===== config.mk =====
export PLATFORM = ihp-sg13g2
export DESIGN_NAME = ex_div
export DESIGN_NICKNAME = d
export VERILOG_FILES = /design/src/rtl/ex_div.sv
export SDC_FILE = /design/constraint.sdc
export NUM_CORES = 1
export LEC_CHECK = 0
export BUFFER_PORTS_ARGS = -buffer_cell sg13g2_buf_2
export CORE_ASPECT_RATIO = 0.7
export CORE_MARGIN = 22
export CORE_UTILIZATION = 41
export CTS_CLUSTER_DIAMETER = 150
export DETAILED_ROUTE_END_ITERATION = 8
export PLACE_DENSITY = 0.59
export SYNTH_ARGS = -nofsm -noshare
export SYNTH_HDL_FRONTEND = slang
export SYNTH_SLANG_ARGS = --single-unit

===== constraint.sdc =====
create_clock -name clk -period 4.3 [get_ports clk]
set_input_delay 0.215 -clock clk [delete_from_list [all_inputs] [get_ports clk]]
set_output_delay 0.215 -clock clk [all_outputs]
set_load 0.05 [all_outputs]

===== src/rtl/ex_div.sv =====
// Iterative radix-2 restoring divider for RV64M DIV/DIVU/REM/REMU and their W forms.
// Holds the front end via hold_flag_o while iterating; emits a one-cycle result strobe.
module ex_div #(
  parameter int XLEN = 64
) (
  input  logic            clk,
  input  logic            rst,
  input  logic            start_i,
  input  logic [2:0]      op_i,
  input  logic            word_i,
  input  logic [XLEN-1:0] dividend_i,
  input  logic [XLEN-1:0] divisor_i,
  input  logic [4:0]      rd_addr_i,
  input  logic            flush_i,
  output logic [XLEN-1:0] result_o,
  output logic            result_valid_o,
  output logic [4:0]      rd_addr_o,
  output logic            busy_o,
  output logic            hold_flag_o
);
  localparam int CW = $clog2(XLEN + 1);

  typedef enum logic [1:0] {S_IDLE, S_CALC, S_DONE} state_t;

  state_t          r_state, w_state_nxt;
  logic [CW-1:0]   r_cnt;
  logic [XLEN-1:0] r_rem, r_quo, r_div, r_result;
  logic [4:0]      r_rd;
  logic            r_word, r_rsel, r_negq, r_negr;

  function automatic logic [XLEN-1:0] fmt_w(input logic w, input logic [XLEN-1:0] v);
    return w ? {{(XLEN-32){v[31]}}, v[31:0]} : v;
  endfunction

  // Effective operands: W forms see the low word, sign- or zero-extended.
  logic            w_signed, w_div0, w_ovf, w_a_neg, w_b_neg, w_go;
  logic [XLEN-1:0] w_a_eff, w_b_eff, w_a_abs, w_b_abs, w_spec_raw;
  assign w_signed = ~op_i[0];
  assign w_a_eff  = word_i ? {{(XLEN-32){w_signed & dividend_i[31]}}, dividend_i[31:0]} : dividend_i;
  assign w_b_eff  = word_i ? {{(XLEN-32){w_signed & divisor_i[31]}}, divisor_i[31:0]} : divisor_i;
  assign w_div0   = (w_b_eff == '0);
  assign w_ovf    = w_signed & (word_i ?
                    (dividend_i[31:0] == 32'h8000_0000 && divisor_i[31:0] == 32'hFFFF_FFFF) :
                    (dividend_i == {1'b1, {(XLEN-1){1'b0}}} && divisor_i == '1));
  assign w_a_neg  = w_signed & w_a_eff[XLEN-1];
  assign w_b_neg  = w_signed & w_b_eff[XLEN-1];
  assign w_a_abs  = w_a_neg ? -w_a_eff : w_a_eff;
  assign w_b_abs  = w_b_neg ? -w_b_eff : w_b_eff;
  assign w_spec_raw = op_i[1] ? (w_div0 ? w_a_eff : '0) : (w_div0 ? '1 : w_a_eff);
  assign w_go     = (r_state == S_IDLE) & start_i & op_i[2] & ~flush_i;

  // One restoring step: the extra top bit of the difference is the borrow.
  logic [XLEN:0]   w_shift, w_diff;
  logic            w_ge;
  logic [XLEN-1:0] w_rem_nxt, w_quo_nxt, w_q_mag, w_r_mag, w_q_fin, w_r_fin, w_calc_res;
  assign w_shift    = {r_rem, r_quo[XLEN-1]};
  assign w_diff     = w_shift - {1'b0, r_div};
  assign w_ge       = ~w_diff[XLEN];
  assign w_rem_nxt  = w_ge ? w_diff[XLEN-1:0] : w_shift[XLEN-1:0];
  assign w_quo_nxt  = {r_quo[XLEN-2:0], w_ge};
  assign w_q_mag    = r_word ? {{(XLEN-32){1'b0}}, w_quo_nxt[31:0]} : w_quo_nxt;
  assign w_r_mag    = r_word ? {{(XLEN-32){1'b0}}, w_rem_nxt[31:0]} : w_rem_nxt;
  assign w_q_fin    = r_negq ? -w_q_mag : w_q_mag;
  assign w_r_fin    = r_negr ? -w_r_mag : w_r_mag;
  assign w_calc_res = fmt_w(r_word, r_rsel ? w_r_fin : w_q_fin);

  always_comb begin
    w_state_nxt = r_state;
    case (r_state)
      S_IDLE:  if (w_go) w_state_nxt = (w_div0 | w_ovf) ? S_DONE : S_CALC;
      S_CALC:  if (flush_i) w_state_nxt = S_IDLE;
               else if (r_cnt == CW'(1)) w_state_nxt = S_DONE;
      S_DONE:  w_state_nxt = S_IDLE;
      default: w_state_nxt = S_IDLE;
    endcase
  end

  always_ff @(posedge clk) begin
    if (rst) begin
      r_state  <= S_IDLE;
      r_cnt    <= '0;
      r_rem    <= '0;
      r_quo    <= '0;
      r_div    <= '0;
      r_result <= '0;
      r_rd     <= '0;
      r_word   <= 1'b0;
      r_rsel   <= 1'b0;
      r_negq   <= 1'b0;
      r_negr   <= 1'b0;
    end else begin
      r_state <= w_state_nxt;
      if (w_go) begin
        r_rd   <= rd_addr_i;
        r_word <= word_i;
        r_rsel <= op_i[1];
        r_negq <= w_a_neg ^ w_b_neg;
        r_negr <= w_a_neg;
        r_rem  <= '0;
        // W forms park the 32-bit dividend at the top so it shifts out first.
        r_quo  <= word_i ? {w_a_abs[31:0], {(XLEN-32){1'b0}}} : w_a_abs;
        r_div  <= word_i ? {{(XLEN-32){1'b0}}, w_b_abs[31:0]} : w_b_abs;
        r_cnt  <= word_i ? CW'(32) : CW'(XLEN);
        if (w_div0 | w_ovf) r_result <= fmt_w(word_i, w_spec_raw);
      end else if (r_state == S_CALC && !flush_i) begin
        r_rem <= w_rem_nxt;
        r_quo <= w_quo_nxt;
        r_cnt <= r_cnt - CW'(1);
        if (r_cnt == CW'(1)) r_result <= w_calc_res;
      end
    end
  end

  assign result_o       = r_result;
  assign rd_addr_o      = r_rd;
  assign result_valid_o = (r_state == S_DONE) & ~flush_i;
  assign busy_o         = (r_state == S_CALC) | (r_state == S_DONE);
  assign hold_flag_o    = w_go | (r_state == S_CALC);
endmodule


===== ihp-sg13g2_excerpts/config.mk =====
# Some lines of ihp-sg13g2/config.mk
# The design's config.mk overrides what is set with ?=.
export DONT_USE_CELLS += \
sg13g2_lgcp_1 \
sg13g2_sighold \
sg13g2_slgcp_1 \
sg13g2_dfrbp_2
export MIN_ROUTING_LAYER    ?= Metal2
export MAX_ROUTING_LAYER    ?= Metal5

===== ihp-sg13g2_excerpts/tech.lef =====
# Some lines of ihp-sg13g2/lef/sg13g2_tech.lef
LAYER Metal1
  TYPE ROUTING ;
  DIRECTION HORIZONTAL ;
  PITCH 0.42 ;
  WIDTH 0.16 ;
END Metal1
LAYER Metal2
  TYPE ROUTING ;
  DIRECTION VERTICAL ;
  PITCH 0.48 ;
  WIDTH 0.20 ;
END Metal2
LAYER Metal3
  TYPE ROUTING ;
  DIRECTION HORIZONTAL ;
  PITCH 0.42 ;
  WIDTH 0.20 ;
END Metal3
LAYER Metal4
  TYPE ROUTING ;
  DIRECTION VERTICAL ;
  PITCH 0.48 ;
  WIDTH 0.20 ;
END Metal4
LAYER Metal5
  TYPE ROUTING ;
  DIRECTION HORIZONTAL ;
  PITCH 0.42 ;
  WIDTH 0.20 ;
END Metal5
# Some lines of ihp-sg13g2/lef/sg13g2_stdcell.lef
SITE CoreSite
  CLASS CORE ;
  SIZE 0.48 BY 3.78 ;
END CoreSite

===== ihp-sg13g2_excerpts/setRC.tcl =====
# Some lines of ihp-sg13g2/setRC.tcl
# kohm/um and pF/um, for estimates until the routed wires are extracted.
set_layer_rc -layer Metal2 -resistance 2.53519E-03 -capacitance 1.69121E-04
set_layer_rc -layer Metal3 -resistance 1.54329E-03 -capacitance 1.82832E-04
set_layer_rc -layer Metal4 -resistance 6.31424E-04 -capacitance 1.66454E-04
set_layer_rc -layer Metal5 -resistance 6.84051E-04 -capacitance 8.57431E-05
set_wire_rc -signal -resistance 2.07259E-03 -capacitance 1.73072E-04
set_wire_rc -clock -resistance 2.48603E-03 -capacitance 1.44812E-04

===== ihp-sg13g2_excerpts/cells.lib =====
/* Excerpt of the cell library that the flow read, with its values unchanged. Cells: for some kinds
   of gate, the type with the most instances after synthesis (run 1). Some cells of the worst setup
   path after layout (run 1) are included. Some of that path's arcs have their delay table, with
   only the index points near the path's slews and loads. Of an arc's conditions, only those that
   set its delay on the path are kept. Everything else is left out. */
/* ihp-sg13g2/lib/sg13g2_stdcell_typ_1p20V_25C.lib */
library (sg13g2_stdcell_typ_1p20V_25C) {
  delay_model : table_lookup;
  capacitive_load_unit (1,pf);
  leakage_power_unit : "1pW";
  time_unit : "1ns";
  voltage_unit : "1V";
  nom_temperature : 25;
  nom_voltage : 1.2;
  operating_conditions (sg13g2_stdcell_typ_1p20V_25C) {
    process : 1;
    temperature : 25;
    voltage : 1.2;
  }
  lu_table_template (TIMING_DELAY_7x7ds1) {
    variable_1 : input_net_transition;
    variable_2 : total_output_net_capacitance;
  }
  cell (sg13g2_a221oi_1) {
    area : 14.5152;
    pin (Y) {
      direction : "output";
      function : "!((A1*A2)+(B1*B2)+C1)";
      timing () {
        related_pin : "A1";
        timing_sense : negative_unate;
        timing_type : combinational;
        when : "(A2 * B1 * !B2 * !C1)";
        cell_rise (TIMING_DELAY_7x7ds1) {
          index_1 ("0.0186, 0.0966, 0.174");
          index_2 ("0.001, 0.0234, 0.039");
          values ( \
            "0.10679, 0.30735, 0.444921", \
            "0.135137, 0.3378, 0.475713", \
            "0.154811, 0.360753, 0.498959" \
          );
        }
      }
    }
    pin (A1) {
      direction : "input";
      capacitance : 0.00296655;
      rise_capacitance : 0.00294125;
      fall_capacitance : 0.00299185;
    }
    pin (A2) {
      direction : "input";
      capacitance : 0.00300247;
      rise_capacitance : 0.00305076;
      fall_capacitance : 0.00295419;
    }
    pin (B1) {
      direction : "input";
      capacitance : 0.00292453;
      rise_capacitance : 0.00291621;
      fall_capacitance : 0.00293285;
    }
    pin (B2) {
      direction : "input";
      capacitance : 0.00302059;
      rise_capacitance : 0.00308525;
      fall_capacitance : 0.00295594;
    }
    pin (C1) {
      direction : "input";
      capacitance : 0.0028559;
      rise_capacitance : 0.00293337;
      fall_capacitance : 0.00277843;
    }
  }
  cell (sg13g2_and3_1) {
    area : 12.7008;
    pin (X) {
      direction : "output";
      function : "(A*B*C)";
      timing () {
        related_pin : "A";
        timing_sense : positive_unate;
        timing_type : combinational;
        cell_rise (TIMING_DELAY_7x7ds1) {
          index_1 ("0.0186, 0.0966");
          index_2 ("0.001, 0.0234, 0.039");
          values ( \
            "0.0899004, 0.165508, 0.209471", \
            "0.1217, 0.197818, 0.242069" \
          );
        }
      }
    }
    pin (A) {
      direction : "input";
      capacitance : 0.00253572;
      rise_capacitance : 0.0025286;
      fall_capacitance : 0.00254283;
    }
    pin (B) {
      direction : "input";
      capacitance : 0.00251441;
      rise_capacitance : 0.00255653;
      fall_capacitance : 0.00247229;
    }
    pin (C) {
      direction : "input";
      capacitance : 0.00252248;
      rise_capacitance : 0.00257661;
      fall_capacitance : 0.00246835;
    }
  }
  cell (sg13g2_buf_1) {
    area : 7.2576;
    cell_leakage_power : 110.317;
    pin (X) {
      direction : "output";
      function : "A";
    }
    pin (A) {
      direction : "input";
      capacitance : 0.00226339;
      rise_capacitance : 0.00229273;
      fall_capacitance : 0.00223405;
    }
  }
  cell (sg13g2_buf_2) {
    area : 9.072;
    pin (X) {
      direction : "output";
      function : "A";
      timing () {
        related_pin : "A";
        timing_sense : positive_unate;
        timing_type : combinational;
        cell_fall (TIMING_DELAY_7x7ds1) {
          index_1 ("0.0186, 0.0966, 0.174");
          index_2 ("0.001, 0.0468");
          values ( \
            "0.0610477, 0.122568", \
            "0.0973287, 0.160149", \
            "0.121182, 0.185907" \
          );
        }
      }
    }
    pin (A) {
      direction : "input";
      capacitance : 0.00261926;
      rise_capacitance : 0.002663;
      fall_capacitance : 0.00257552;
    }
  }
  cell (sg13g2_dfrbpq_1) {
    area : 48.9888;
    pin (Q) {
      direction : "output";
      function : "IQ";
      timing () {
        related_pin : "CLK";
        timing_sense : non_unate;
        timing_type : rising_edge;
        cell_fall (TIMING_DELAY_7x7ds1) {
          index_1 ("0.0186, 0.0966, 0.174");
          index_2 ("0.001, 0.0234, 0.039");
          values ( \
            "0.154285, 0.209118, 0.243731", \
            "0.191894, 0.246853, 0.281603", \
            "0.217177, 0.272107, 0.306819" \
          );
        }
      }
    }
    pin (CLK) {
      direction : "input";
      capacitance : 0.00276968;
      rise_capacitance : 0.00296935;
      fall_capacitance : 0.00253673;
    }
    pin (D) {
      direction : "input";
      capacitance : 0.00141962;
      rise_capacitance : 0.00140953;
      fall_capacitance : 0.00142972;
    }
    pin (RESET_B) {
      direction : "input";
      capacitance : 0.00508666;
      rise_capacitance : 0.00509659;
      fall_capacitance : 0.00507838;
    }
    ff (IQ,IQN) {
      clear : "RESET_B'";
      clocked_on : "CLK";
      next_state : "D";
    }
  }
  cell (sg13g2_mux2_1) {
    area : 18.144;
    pin (X) {
      direction : "output";
      function : "(!S*A0)+(S*A1)";
      timing () {
        related_pin : "S";
        timing_sense : positive_unate;
        timing_type : combinational;
        when : "(!A0 * A1)";
        cell_fall (TIMING_DELAY_7x7ds1) {
          index_1 ("0.0186, 0.0966");
          index_2 ("0.001, 0.0234");
          values ( \
            "0.108231, 0.174103", \
            "0.13872, 0.20482" \
          );
        }
      }
    }
    pin (A0) {
      direction : "input";
      capacitance : 0.00278055;
      rise_capacitance : 0.00282301;
      fall_capacitance : 0.00273808;
    }
    pin (A1) {
      direction : "input";
      capacitance : 0.00288461;
      rise_capacitance : 0.0029269;
      fall_capacitance : 0.00284232;
    }
    pin (S) {
      direction : "input";
      capacitance : 0.00505031;
      rise_capacitance : 0.00509659;
      fall_capacitance : 0.00500403;
    }
  }
  cell (sg13g2_nand4_1) {
    area : 10.8864;
    pin (Y) {
      direction : "output";
      function : "!(A*B*C*D)";
      timing () {
        related_pin : "B";
        timing_sense : negative_unate;
        timing_type : combinational;
        cell_fall (TIMING_DELAY_7x7ds1) {
          index_1 ("0.0186, 0.0966");
          index_2 ("0.001, 0.0234");
          values ( \
            "0.0712232, 0.249198", \
            "0.0971045, 0.281225" \
          );
        }
      }
    }
    pin (A) {
      direction : "input";
      capacitance : 0.00287103;
      rise_capacitance : 0.00290247;
      fall_capacitance : 0.00283958;
    }
    pin (B) {
      direction : "input";
      capacitance : 0.00301034;
      rise_capacitance : 0.00310698;
      fall_capacitance : 0.00291369;
    }
    pin (C) {
      direction : "input";
      capacitance : 0.00302907;
      rise_capacitance : 0.00313842;
      fall_capacitance : 0.00291972;
    }
    pin (D) {
      direction : "input";
      capacitance : 0.00299934;
      rise_capacitance : 0.00312127;
      fall_capacitance : 0.00287742;
    }
  }
  cell (sg13g2_nor2_1) {
    area : 7.2576;
    cell_leakage_power : 82.9235;
    pin (Y) {
      direction : "output";
      function : "!(A+B)";
      timing () {
        related_pin : "A";
        timing_sense : negative_unate;
        timing_type : combinational;
        cell_fall (TIMING_DELAY_7x7ds1) {
          index_1 ("0.0966, 0.174, 0.3294");
          index_2 ("0.001, 0.0234, 0.039");
          values ( \
            "0.0514367, 0.123247, 0.160424", \
            "0.0665129, 0.158645, 0.202051", \
            "0.0866908, 0.21205, 0.267323" \
          );
        }
      }
    }
    pin (A) {
      direction : "input";
      capacitance : 0.00304068;
      rise_capacitance : 0.00301218;
      fall_capacitance : 0.00306918;
    }
    pin (B) {
      direction : "input";
      capacitance : 0.00291906;
      rise_capacitance : 0.00299277;
      fall_capacitance : 0.00284534;
    }
  }
  cell (sg13g2_o21ai_1) {
    area : 9.072;
    cell_leakage_power : 126.64;
    pin (Y) {
      direction : "output";
      function : "!((A1+A2)*B1)";
    }
    pin (A1) {
      direction : "input";
      capacitance : 0.00337155;
      rise_capacitance : 0.00346418;
      fall_capacitance : 0.00327892;
    }
    pin (A2) {
      direction : "input";
      capacitance : 0.0033406;
      rise_capacitance : 0.00352754;
      fall_capacitance : 0.00315366;
    }
    pin (B1) {
      direction : "input";
      capacitance : 0.00320963;
      rise_capacitance : 0.00329962;
      fall_capacitance : 0.00311964;
    }
  }
}

* Word level (Yosys, flattened, before mapping)
Cells that the tools add are included.
** Word-level totals
- Bits in registers :: 274
- Input bits :: 141
- Output and inout port bits :: 72
- Word-level logic and storage cells :: 86
** Cells by class
- $add $sub $neg :: 6
- Eq/ne operators :: 10
- Muxes and demuxes :: 32
- Bitwise logic cells :: 16
- Reductions and logical operators :: 11
** Operators with widths (number)
- 64-bit two-way mux :: 23
- 64-bit negation :: 4
- 64-bit == test (second input constant) :: 2
- 65-bit by 64-bit subtractor with 65-bit output :: 1
- 32-bit == test (second input constant) :: 2
- 64-bit logical NOT :: 1
- 7-bit two-way mux :: 3
- 1-bit AND :: 9
- 2-bit two-way mux :: 4
- 7-bit by 1-bit == test with 1-bit output (second input constant) :: 1
- 7-bit by 1-bit subtractor with 7-bit output (second input constant) :: 1
- 2-bit case mux with 2 select lines :: 1
- 2-bit nonzero test :: 2
- 1-bit logical AND :: 3
- 3-bit != test (second input constant) :: 1
- 1-bit NOT :: 3
- 1-bit OR :: 3
- 3-bit AND reduction :: 1
- 2-bit by 1-bit == test with 1-bit output (second input constant) :: 1
- 2-bit == test (second input constant) :: 1
- 2-bit logical NOT :: 1
- 2-bit by 1-bit != test with 1-bit output (second input constant) :: 1
- 2-bit != test (second input constant) :: 1
- 2-bit AND reduction :: 1
- other kinds (4) :: 4

* Logic depth before layout (Yosys ltp)
Gate-level depths: netlist (run 1).
- Word-level depth :: 10
- Gate-level depth with buffers :: 30

* Worst setup path after synthesis (run 1)
No wires, ideal clock.
- Kind :: register -> register
- Start :: register r_div[20]
- End :: register r_result[59], in the netlist result_o[59]
- Arrival :: 3433 ps
- Required time :: 4177 ps
- Slack :: 744 ps
- Stages on the path, launching flop included :: 30
- Cells stage by stage :: dfrbpq_1 buf_1 xor2_1 or4_1 or3_1 buf_2 or2_1 buf_2 o21ai_1 and3_1 buf_4 or4_1 buf_2 nand3_1 buf_4 mux2_1 and3_1 buf_1 nand4_1 nor4_2 buf_8 and4_1 buf_8 and3_2 buf_8 nand3b_1 mux2_1 a221oi_1 o21ai_1 a21oi_2
** On the way
- Longest elaborated chain between the ends :: 10
** RTL lines
- from (decl) :: RTL line 27 : logic [XLEN-1:0] r_rem, r_quo, r_div, r_result;
- from (signal assigned) :: RTL line 102 : r_div <= word_i ? {{(XLEN-32){1'b0}}, w_b_abs[31:0]} : w_b_abs;
- 65-bit by 64-bit subtractor with 65-bit output (*) :: RTL line 57 : assign w_diff = w_shift - {1'b0, r_div};
- 64-bit two-way mux or 1-bit NOT (tied branches) :: RTL line 59, 58
- 64-bit two-way mux, on equally long branches :: RTL line 62, 61
- 64-bit negation, on equally long branches :: RTL line 64, 63
- 64-bit two-way mux, on equally long branches :: RTL line 64, 63
- 64-bit two-way mux (*) :: RTL line 65 : assign w_calc_res = fmt_w(r_word, r_rsel ? w_r_fin : w_q_fin);
- 64-bit two-way mux (*) :: RTL line 32 : return w ? {{(XLEN-32){v[31]}}, v[31:0]} : v;
- 64-bit two-way mux (*) :: RTL line 109 : if (r_cnt == CW'(1)) r_result <= w_calc_res;
- 64-bit two-way mux (*) :: RTL line 105 : end else if (r_state == S_CALC && !flush_i) begin
- 64-bit two-way mux (*) :: RTL line 93 : if (w_go) begin
- to (signal assigned) :: RTL line 104 : if (w_div0 | w_ovf) r_result <= fmt_w(word_i, w_spec_raw);
- to (signal assigned) :: RTL line 109
- to (decl) :: RTL line 27
Mark *: on every way between the ends. The rest lies on a longest branch, timed or not. The select of a mux whose other input is x is not followed.
A chain may end at the register's enable or synchronous reset.

* Worst setup path after layout (run 1)
- Start :: register r_rem[48]
- End :: register r_result[33], in the netlist result_o[33]
** On the way
- Longest elaborated chain between the ends :: 10
** RTL lines
- from (decl) :: RTL line 27
- from (signal assigned) :: RTL line 106 : r_rem <= w_rem_nxt;
- 65-bit by 64-bit subtractor with 65-bit output (*) :: RTL line 57
- 64-bit two-way mux or 1-bit NOT (tied branches) :: RTL line 59, 58
- 64-bit two-way mux, on equally long branches :: RTL line 62, 61
- 64-bit negation, on equally long branches :: RTL line 64, 63
- 64-bit two-way mux, on equally long branches :: RTL line 64, 63
- 64-bit two-way mux (*) :: RTL line 65
- 64-bit two-way mux (*) :: RTL line 32
- 64-bit two-way mux (*) :: RTL line 109
- 64-bit two-way mux (*) :: RTL line 105
- 64-bit two-way mux (*) :: RTL line 93
Marked as above.

* The excerpt's cells in the synthesized netlist (run 1)
** Cells by type
- nor2_1 :: number 600, area of all instances 4354.6 sq um
- buf_1 :: number 465, area of all instances 3374.8 sq um
- o21ai_1 :: number 435, area of all instances 3946.3 sq um
- dfrbpq_1 :: number 274, area of all instances 13422.9 sq um
- buf_2 :: number 122, area of all instances 1106.8 sq um
- a221oi_1 :: number 81, area of all instances 1175.7 sq um
- nand4_1 :: number 68, area of all instances 740.3 sq um
- mux2_1 :: number 40, area of all instances 725.8 sq um
- and3_1 :: number 21, area of all instances 266.7 sq um
- other types (32) :: number 2241, area of all instances 23001.9 sq um
- all cells :: number 4347, area of all instances 52115.8 sq um

* Cell delays on the worst setup path of the routed design (run 1)
Extracted parasitics: loads include the wires, and delays are computed at the effective capacitance, not at the whole load.
** Launch
- Kind :: register -> register
- Clock arrival at the launching flip-flop :: 0.2999 ns
** Arcs
- dfrbpq_1 :: timing arc CLK -> Q, edge in and out rise -> fall, input wire delay 0.0000 ns, input transition 0.0269 ns, load capacitance 0.0342 pF, cell delay 0.2368 ns, output arrival 0.5368 ns
- nand2b_1 :: timing arc A_N -> Y, edge in and out fall -> fall, input wire delay 0.0006 ns, input transition 0.1101 ns, load capacitance 0.0134 pF, cell delay 0.1517 ns, output arrival 0.6891 ns
- a221oi_1 :: timing arc B1 -> Y, edge in and out fall -> rise, input wire delay 0.0002 ns, input transition 0.0977 ns, load capacitance 0.0044 pF, cell delay 0.1529 ns, output arrival 0.8422 ns
- nand3b_1 :: timing arc A_N -> Y, edge in and out rise -> rise, input wire delay 0.0000 ns, input transition 0.1240 ns, load capacitance 0.0091 pF, cell delay 0.1194 ns, output arrival 0.9616 ns
- nand3_1 :: timing arc B -> Y, edge in and out rise -> fall, input wire delay 0.0001 ns, input transition 0.0711 ns, load capacitance 0.0080 pF, cell delay 0.1149 ns, output arrival 1.0766 ns
- a221oi_1 :: timing arc A1 -> Y, edge in and out fall -> rise, input wire delay 0.0001 ns, input transition 0.0978 ns, load capacitance 0.0309 pF, cell delay 0.4037 ns, output arrival 1.4804 ns
- buf_2 :: timing arc A -> X, edge in and out rise -> rise, input wire delay 0.0013 ns, input transition 0.4355 ns, load capacitance 0.0292 pF, cell delay 0.2184 ns, output arrival 1.7001 ns
- buf_2 :: timing arc A -> X, edge in and out rise -> rise, input wire delay 0.0007 ns, input transition 0.0794 ns, load capacitance 0.0185 pF, cell delay 0.1123 ns, output arrival 1.8130 ns
- and3_1 :: timing arc B -> X, edge in and out rise -> rise, input wire delay 0.0003 ns, input transition 0.0494 ns, load capacitance 0.0088 pF, cell delay 0.1375 ns, output arrival 1.9508 ns
- a21oi_1 :: timing arc B1 -> Y, edge in and out rise -> fall, input wire delay 0.0000 ns, input transition 0.0535 ns, load capacitance 0.0077 pF, cell delay 0.0508 ns, output arrival 2.0017 ns
- nand3_1 :: timing arc A -> Y, edge in and out fall -> rise, input wire delay 0.0001 ns, input transition 0.0844 ns, load capacitance 0.0133 pF, cell delay 0.0896 ns, output arrival 2.0913 ns
- buf_8 :: timing arc A -> X, edge in and out rise -> rise, input wire delay 0.0002 ns, input transition 0.0765 ns, load capacitance 0.0707 pF, cell delay 0.1095 ns, output arrival 2.2010 ns
- [2 not listed]
- and3_1 :: timing arc A -> X, edge in and out rise -> rise, input wire delay 0.0000 ns, input transition 0.0368 ns, load capacitance 0.0158 pF, cell delay 0.1473 ns, output arrival 2.6028 ns
- nand4_1 :: timing arc B -> Y, edge in and out rise -> fall, input wire delay 0.0002 ns, input transition 0.0806 ns, load capacitance 0.0049 pF, cell delay 0.1239 ns, output arrival 2.7269 ns
- buf_1 :: timing arc A -> X, edge in and out fall -> fall, input wire delay 0.0001 ns, input transition 0.1063 ns, load capacitance 0.0184 pF, cell delay 0.1319 ns, output arrival 2.8589 ns
- or2_1 :: timing arc B -> X, edge in and out fall -> fall, input wire delay 0.0002 ns, input transition 0.0664 ns, load capacitance 0.0264 pF, cell delay 0.1775 ns, output arrival 3.0366 ns
- mux2_1 :: timing arc S -> X, edge in and out fall -> fall, input wire delay 0.0006 ns, input transition 0.0938 ns, load capacitance 0.0034 pF, cell delay 0.1446 ns, output arrival 3.1818 ns
- and2_1 :: timing arc A -> X, edge in and out fall -> fall, input wire delay 0.0000 ns, input transition 0.0370 ns, load capacitance 0.0308 pF, cell delay 0.1367 ns, output arrival 3.3185 ns
- nand2b_1 :: timing arc A_N -> Y, edge in and out fall -> fall, input wire delay 0.0007 ns, input transition 0.1021 ns, load capacitance 0.0077 pF, cell delay 0.1251 ns, output arrival 3.4443 ns
- buf_2 :: timing arc A -> X, edge in and out fall -> fall, input wire delay 0.0001 ns, input transition 0.0700 ns, load capacitance 0.0223 pF, cell delay 0.1138 ns, output arrival 3.5582 ns
- and2_1 :: timing arc B -> X, edge in and out fall -> fall, input wire delay 0.0003 ns, input transition 0.0468 ns, load capacitance 0.0353 pF, cell delay 0.1574 ns, output arrival 3.7159 ns
- buf_8 :: timing arc A -> X, edge in and out fall -> fall, input wire delay 0.0012 ns, input transition 0.1158 ns, load capacitance 0.0514 pF, cell delay 0.1239 ns, output arrival 3.8410 ns
- a221oi_1 :: timing arc A1 -> Y, edge in and out fall -> rise, input wire delay 0.0019 ns, input transition 0.0367 ns, load capacitance 0.0165 pF, cell delay 0.2520 ns, output arrival 4.0949 ns
- nor2_1 :: timing arc A -> Y, edge in and out rise -> fall, input wire delay 0.0004 ns, input transition 0.2665 ns, load capacitance 0.0021 pF, cell delay 0.0838 ns, output arrival 4.1791 ns
** End of the path
- Arrival :: 4.1791 ns
- Required time :: 4.4651 ns
- Slack :: 0.2860 ns

==> impl_metrics.yaml, run 1 <==
worst_setup_path:
  slowest_delay_ps: 400
  crit_path_frequent_cell: "buf_2"
  startpoint_type: "flop"
  critPathMaxFanout: 8
  critical_path_class: "reg2reg"
  cp_data_arrival_time_ps: 4180
  end_kind: "flop"
  cp_slowest_cell: "a221oi_1"
  required_ps: 4470
power:
  peakVddDrop_uv: 4510
  switchingPower_mw: 2.66
  internal-power_mw: 6.21
  power_frac_clock: 0.293
  power_density_nw_per_um2: 157
  p_leak_nw: 4500
  seq_power_share: 0.407
  swShare: 0.300
  comb_power_share: 0.300
  power_mw: 8.88
clock_tree:
  clock-sinks: 274
  cts_buffer_depth: 3
  htree_levels: 3
  numCtsBuffers: 44
  cts_tree: "built"
  clk_pin_slew_ps: 30
  ctsHoldBuffers: 0
  clk_latency_ps: 300
  root_buffer: "buf_16"
drt:
  dr.pass1.iters: 5
  wl_metal4_um: 6660
  drt-metal2-wl_um: 67400
  drc_errors: 0
  vias: 30285
  ant_nets: 0
  wl_per_cell_um: 32.3
  viasPerCell: 6.43
  drt_iter0_markers: 2026
  dr_wl_metal3_um: 76800
  wl_um: 152000
floorplanning:
  chipHeight_um: 342
  dieArea_um2: 161000
  coreArea_um2: 126000
  num_tap_cells: 0
  fp.dieW_um: 470
  io_pins: 213
  std_cell_rows: 78
  start_util: 0.415
global_routing:
  grt_pass1_wl_um: 222000
  grt_pass1_vias: 30388
  grt_max_degree: 9
  antenna_found_initial: 2
  grt_usage: 0.119
  overflow: 0
outcome:
  outcome: "completed"
layout:
  register_area_um2: 13400
  synthToLayoutAreaGrowth_pct: 8.26
  drive_gt1_frac: 0.0684
  antenna_cells: 0
  fillCellCount: 8067
  multi_input_area_um2: 32600
  final_nets: 4848
timing:
  fin_crit_sh: 0.933
  hold_viol: 0
  min_period_ps: 4010
  worstMarginPinSlew_ps: 772
  worst_slack_ps: 286
  finalSetupTns_ps: 0
  maxSlewHeadroom: 0.692
  maxClockFrequency_ghz: 0.249
  final_max_slew_viol_count: 0
  fin_skew_ps: 25.7
  final-setup-viol-count: 0
  drv_fanout: 0
  rsz0062_at_grt: "no"
placement:
  hpwl_um: 128000
  io_buffers: 212
  place_ws_ps: 142
  place_congestion: 0.547
logic_synthesis:
  synthDistinctLibCells: 41
  synthCells: 4347
  synthesis.area_um2: 52100
  ys.warnings.count: 1
  yosysSeqAreaShare: 0.258
  syn_avg_cell_area_um2: 12.0
  ys_seq_elements: 274
hold_path:
  hold_class: "in2reg"
run:
  max_cap_viol_count: 0
[power by group through the flow]
| stage | logic, mW | registers, mW | clock network (mW) |
|---|---|---|---|
| after global routing | 2.91 | 3.62 | 2.72 |
| final | 2.66 | 3.61 | 2.61 |
| after global placement | 2.58 | 3.64 | 0 |
| after detailed placement | 2.59 | 3.64 | 0 |
| after CTS | 2.60 | 3.61 | 2.61 |
| after floorplan | 1.91 | 3.59 | 0 |
[final timing paths]
kind | from | to | slack [ps] | cells past startpoint
worst min register to register | result_o[39] | result_o[39] | 300 | 2
worst min-delay path | rd_addr_i[4] | rd_addr_o[4] | 100 | 3
worst max register to register | r_rem[48] | result_o[33] | 290 | 25
worst max-delay path | r_rem[48] | result_o[33] | 290 | 25
[cell usage in the layout, fill, tap and decap left out, drive strengths merged, types with 68 or more instances in the layout]
cell | Yosys | routed
nor4 | 85 | 85
buf | 638 | 729
tiehi | 1 | 274
o21ai | 435 | 435
inv | 130 | 130
nand2b | 126 | 126
nor2 | 601 | 601
nor3 | 217 | 217
nand3 | 92 | 92
nor2b | 102 | 102
dfrbpq | 274 | 274
xnor2 | 262 | 262
xor2 | 124 | 124
a21oi | 392 | 392
a22oi | 76 | 76
nand2 | 314 | 314
a221oi | 81 | 81
nand4 | 68 | 68
[registers in the layout (all words and copies together) (netlist names)]
signal	cells
r_negr	1
r_word	1
rd_addr_o	5
r_cnt	7
r_rsel	1
r_negq	1
r_rem	64
r_div	64
result_o	64
r_state	2
r_quo	64
[worst max-delay path: cells and delay by family (launching register included)]
kind	cells	cell delay (ps)
muxes	2	260
AOI/OAI and AO/OA	4	850
DFF	1	240
buffers and inverters	7	930
and+or+nand+nor	12	1570
[stage by stage]
| stage | hold WS, ps | area [µm²] | std cells | util |
|---|---|---|---|---|
| 2_1_floorplan | 279 | 54100 | 4620 | - |
| 3_3_place_gp | 289 | 54100 | 4653 | 0.431 |
| 3_5_place_dp | 292 | 54100 | 4653 | 0.431 |
| 4_1_cts | 21.8 | 56300 | 4703 | 0.449 |
| 5_1_grt | 21.9 | 56400 | 4711 | 0.449 |
| 6_report | 95.5 | 56400 | 4711 | 0.449 |
[synth_stat cells]
master,count,area share
nor2_1,600,0.084
buf_1,465,0.065
o21ai_1,435,0.076
a21oi_1,389,0.068
nand2_1,309,0.043
dfrbpq_1,274,0.26
xnor2_1,262,0.073
nor3_1,213,0.037
inv_1,128,0.013
nand2b_1,125,0.022
xor2_1,124,0.035
buf_2,122,0.021
nor2b_1,101,0.018
nand3_1,92,0.016
a221oi_1,81,0.023
a22oi_1,76,0.016
nor4_1,70,0.015
nand4_1,68,0.014
a21o_1,65,0.016
or2_1,57,0.0099
and2_1,55,0.0096
mux2_1,40,0.014
buf_4,34,0.0095
nand3b_1,27,0.0066
or3_1,27,0.0066
and3_1,21,0.0051
or4_1,19,0.0053
buf_8,16,0.0072
and4_1,15,0.0042
nor4_2,15,0.0063
nand2_2,5,0.0010
nor3_2,4,0.0013
a21oi_2,3,0.00084
and3_2,2,0.00049
inv_2,2,0.00028
a21o_2,1,0.00028
buf_16,1,0.00087
nand2b_2,1,0.00028
nor2_2,1,0.00021
nor2b_2,1,0.00024
tiehi,1,0.00014
[per-layer routing]
| layer | up-vias | global-route usage | part of all wire |
|---|---|---|---|
| Metal4 | 50 | 0.00114 | 0.044 |
| Metal2 | 14075 | 0.254 | 0.44 |
| Metal5 | - | 0.00238 | 0.0076 |
| Metal3 | 948 | 0.221 | 0.51 |
| Metal1 | 15212 | - | - |
[kinds of logic after synthesis]
group,share of synthesized area
and+or+nand+nor,0.305
AOI/OAI and AO/OA,0.199
buffers and inverters,0.117
xor gates and xnor gates,0.108
DFF,0.258
muxes,0.0139
other,0.000139
[repair_timing]
action,in CTS,in global routing
setup endpoints to repair,0,31
setup buffers,0,8
gates resized for setup,0,1
[cell type report]
class | instances | share of cell area
Multi-Input combinational cell | 3304 | 0.577
Sequential cell | 274 | 0.238
Timing Repair Buffer | 679 | 0.0966
Clock buffer | 50 | 0.0402
Tie cell | 274 | 0.0352
Inverter | 130 | 0.0126
No activity file was read; power rests on OpenSTA's default activity.
==> inputs of run 2 (changes only) <==
CORE_MARGIN = not set   (was 22)
CORE_UTILIZATION = 47   (was 41)
GPL_TIMING_DRIVEN = 0   (was not set)
PLACE_DENSITY = 0.65   (was 0.59)
==> impl_metrics.yaml, run 2 (same netlist as run 1, synthesis figures left out) <==
worst_setup_path:
  slowest_delay_ps: 190
  startpoint_type: "flop"
  cp_num_cells: 49
  required_ps: 4450
  rr_worst_depth: 49
  reg2reg_from: "r_div[13]"
  r2r_end: "result_o[15]"
  cp_num_buf_inv: 37
  critical_path_class: "reg2reg"
  end_kind: "flop"
  crit_path_frequent_cell: "buf_1"
  cpLargestDelayFamily: "buffers and inverters"
  critPathMaxFanout: 8
  cp_slowest_cell: "dfrbpq_1"
  cp_data_arrival_time_ps: 4410
  r2r_setup_slack_ps: 30
layout:
  synthToLayoutAreaGrowth_pct: 17.9
  fillCellCount: 6580
  final_nets: 5337
  final_common_cell: "buf_1"
  antenna_cells: 0
  final_cell_mix: "buf_1 (789), nor2_1 (597), o21ai_1 (435)"
  drive_gt1_frac: 0.100
timing:
  fin_crit_sh: 0.992
  maxSlewHeadroom: 0.641
  final_max_slew_viol_count: 0
  rsz0062_at_grt: "yes"
  fin_skew_ps: 13.2
  maxClockFrequency_ghz: 0.234
  drv_fanout: 0
  hold_viol: 0
  worst_slack_ps: 33.9
  final-setup-viol-count: 0
  min_period_ps: 4270
  worstMarginPinSlew_ps: 899
clock_tree:
  root_buffer: "buf_16"
  clk_pin_slew_ps: 30
  clk_latency_ps: 290
  cts_tree: "built"
  clock-sinks: 274
  cts_buffer_depth: 3
  numCtsBuffers: 44
  htree_levels: 3
outcome:
  outcome: "completed"
drt:
  viasPerCell: 6.70
  vias: 34825
  wl_per_cell_um: 38.9
  wl_um: 203000
  drt_iter0_markers: 3482
  dr.pass1.iters: 5
  drc_errors: 0
  ant_nets: 0
hold_path:
  hold_path_end: "rd_addr_o[1]"
  hold_path_depth: 3
  hold_class: "in2reg"
  worstHoldStart: "rd_addr_i[1]"
floorplanning:
  fp.dieW_um: 433
  start_util: 0.475
  std_cell_rows: 73
  io_pins: 213
  coreArea_um2: 110000
  num_tap_cells: 0
  dieArea_um2: 136000
  chipHeight_um: 314
placement:
  place_congestion: 0.637
  place_ws_ps: -1560
  io_buffers: 134
  hpwl_um: 169000
global_routing:
  grt_pass1_vias: 33232
  overflow: 0
  antenna_found_initial: 1
  grt_usage: 0.186
  grt_pass1_wl_um: 276000
  grt_max_degree: 9
power:
  power_mw: 9.66
  peakVddDrop_uv: 4930
  p_leak_nw: 3270
  power_density_nw_per_um2: 157
run:
  max_cap_viol_count: 0
## run 2: cell count changes in the layout (fill, tap and decap cells not counted), sizes merged
cell	delta
buf	+489
## run 2: repair_timing
item / 4_1_cts / 5_1_grt
hold buffers: 0 / 0
setup buffers: 67 / 103
cloned: 0 / 0
setup endpoints to repair: 105 / 59
gates resized for setup: 76 / 114
pin swaps: 36 / 82
## run 2: cell type report
| class | instances | area, µm² | share of cell area |
|---|---|---|---|
| tie | 274 | 1990 | 0.0324 |
| sequential | 274 | 13400 | 0.219 |
| timing repair buffer | 555 | 4790 | 0.0779 |
| clock buffer | 50 | 2270 | 0.0369 |
| buffer | 613 | 5390 | 0.0877 |
| multi-input combinational | 3304 | 32800 | 0.535 |
| inverter | 130 | 711 | 0.0116 |
## run 2: worst register-to-register path: cells and delay by family (launching register included)
| kind | cells | stage delay (ps) |
|---|---|---|
| and+or+nand+nor | 6 | 470 |
| buffers and inverters | 37 | 2720 |
| AOI/OAI and AO/OA | 3 | 350 |
| xor gates and xnor gates | 3 | 420 |
| DFF | 1 | 190 |
## run 2: worst max-delay path by stage
stage,startpoint,to,slack [ps]
global route,r_div[13],result_o[15],-170
detailed placement,r_rem[21],result_o[47],-1560
CTS,r_rem[43],result_o[59],7
finish,r_div[13],result_o[15],30
global placement,r_rem[54],result_o[63],-600
floorplan,r_div[20],result_o[59],740
## run 2: per-stage QoR
step | utilization | setup TNS [ps] | hold slack (ps) | cell area [µm²] | cells
6_report | 0.560 | 0 | 100 | 61400 | 5200
5_1_grt | 0.560 | -462 | 43.0 | 61400 | 5200
4_1_cts | 0.550 | 0 | 40.6 | 60300 | 5121
3_5_place_dp | 0.521 | -85930 | 284 | 57100 | 5006
3_3_place_gp | 0.504 | -12880 | 285 | 55300 | 4754
2_1_floorplan | - | 0 | 279 | 54100 | 4620
## run 2: power breakdown
part           switching (mW)  internal [mW]  total, mW
Clock                   0.932           1.69       2.63
Sequential             0.0190           3.54       3.56
Combinational            2.16           1.31       3.47
## run 2: per-layer routing
| layer | GRT usage | routed length, µm | vias up |
|---|---|---|---|
| Metal3 | 0.338 | 99100 | 2239 |
| Metal1 | - | - | 16173 |
| Metal5 | 0.0375 | 12500 | - |
| Metal4 | 0.0196 | 16600 | 423 |
| Metal2 | 0.346 | 74300 | 15990 |
==> inputs of run 3 (changes only) <==
PLACE_DENSITY = 0.68   (was 0.65)
clock period = 3.5 ns   (was 4.3 ns; I/O delays follow)
==> impl_metrics.yaml, run 3 (same netlist as run 1, synthesis figures left out) <==
outcome:
  outcome: "finished, violations left"
  violations: "setup timing"
floorplanning:
  dieArea_um2: 136000
  num_tap_cells: 0
  std_cell_rows: 73
  start_util: 0.475
  chipHeight_um: 314
  fp.dieW_um: 433
  coreArea_um2: 110000
  io_pins: 213
global_routing:
  grt_pass1_wl_um: 286000
  grt_pass1_vias: 34452
  antenna_found_initial: 2
  overflow: 0
  grt_usage: 0.191
  grt_max_degree: 9
layout:
  final_cell_mix: "buf_1 (973), nor2_1 (564), o21ai_1 (435)"
  fin_cells: 5452
  synthToLayoutAreaGrowth_pct: 25.9
  drive_gt1_frac: 0.140
  fillCellCount: 6169
  register_area_um2: 13500
  antenna_cells: 0
  final_common_cell: "buf_1"
  final_nets: 5589
  multi_input_area_um2: 33600
run:
  max_cap_viol_count: 0
timing:
  worst_slack_ps: -749
  worstMarginPinSlew_ps: 992
  fin_crit_sh: 1.21
  fin_skew_ps: 8.78
  hold_viol: 0
  drv_fanout: 0
  maxClockFrequency_ghz: 0.235
  maxSlewHeadroom: 0.604
  final-setup-viol-count: 68
  rsz0062_at_grt: "yes"
  final_max_slew_viol_count: 0
  min_period_ps: 4250
clock_tree:
  clk_latency_ps: 290
  cts_tree: "built"
  numCtsBuffers: 44
  cts_buffer_depth: 3
  clk_pin_slew_ps: 30
  htree_levels: 3
  clock-sinks: 274
  root_buffer: "buf_16"
drt:
  wl_um: 208000
  viasPerCell: 6.75
  dr.pass1.iters: 6
  drc_errors: 0
  wl_per_cell_um: 38.2
  drt_iter0_markers: 4095
  ant_nets: 0
  vias: 36777
hold_path:
  hold_class: "in2reg"
  hold_path_depth: 3
worst_setup_path:
  cp_data_arrival_time_ps: 4360
  end_kind: "flop"
  startpoint_type: "flop"
  rr_worst_depth: 26
  required_ps: 3610
  critPathMaxFanout: 5
  critical_path_class: "reg2reg"
placement:
  dp.cells: 5006
  io_buffers: 134
  hpwl_um: 167000
  place_congestion: 0.627
power:
  p_leak_nw: 3120
  power_density_nw_per_um2: 196
  power_mw: 12.8
  peakVddDrop_uv: 6690
[run 3: changes by cell type in the layout (fill, tap and decap cells not counted), sizes merged]
| cell | delta |
|---|---|
| dlygate4sd3 | +3 |
| buf | +249 |
[run 3: area by class of cell]
cell class / instances / share of cell area
Timing Repair Buffer: 852 / 0.125
Buffer: 568 / 0.0817
Clock buffer: 50 / 0.0346
Inverter: 130 / 0.0109
Sequential cell: 274 / 0.206
Tie cell: 274 / 0.0303
Multi-Input combinational cell: 3304 / 0.512
[run 3: path summary, 6_finish.rpt]
kind | slack [ps] | startpoint | to
hold / removal | 60 | rd_addr_i[3] | rd_addr_o[3]
setup / recovery | -750 | r_rem[48] | result_o[63]
hold reg to reg | 290 | rd_addr_o[1] | rd_addr_o[1]
setup reg to reg | -750 | r_rem[48] | result_o[63]
[run 3: critical path, cell delays in order, from the launching register on]
cell,delay [ps]
dfrbpq_2,200
nand2b_1,110
a221oi_1,160
nand3b_1,140
nand3_1,170
a221oi_1,360
buf_2,200
buf_1,90
nand2_2,70
buf_1,90
buf_1,70
or4_1,190
nand4_1,100
xor2_1,170
nor4_2,220
nand4_1,130
buf_2,130
buf_2,90
nor4_2,170
buf_8,140
and4_1,180
buf_8,90
nand4_1,100
buf_2,140
o21ai_1,220
a22oi_1,120
o21ai_1,220
[run 3: power breakdown]
group,internal (mW),switching [mW],total (mW)
Combinational,2.31,2.92,5.23
Sequential,4.36,0.0307,4.39
Clock,2.08,1.14,3.22
[run 3: what timing repair did]
item / CTS / global route
hold endpoints to repair: 3 / 0
setup buffers: 393 / 155
gates cloned: 0 / 0
resized for setup: 335 / 226
pin swaps: 225 / 202
endpoints found under the setup margin: 121 / 85
hold buffers: 3 / 0
[run 3: stage by stage]
step | util | hold WS, ps | setup WS (ps) | setup TNS [ps] | instance area (µm²)
2_1_floorplan | - | 279 | 0.655 | 0 | 54100
3_3_place_gp | 0.505 | 283 | -1430 | -78170 | 55300
3_5_place_dp | 0.521 | 285 | -2330 | -174510 | 57200
4_1_cts | 0.583 | 1.11 | -462 | -14170 | 64000
5_1_grt | 0.599 | 12.8 | -787 | -33190 | 65600
6_report | 0.599 | 64.9 | -749 | -27160 | 65600
[run 3: routing by layer]
layer,global-route usage,vias up,routed length (µm)
Metal5,0.0309,-,11900
Metal4,0.0248,451,20800
Metal3,0.342,2836,99100
Metal2,0.365,16804,76500
Metal1,-,16686,-
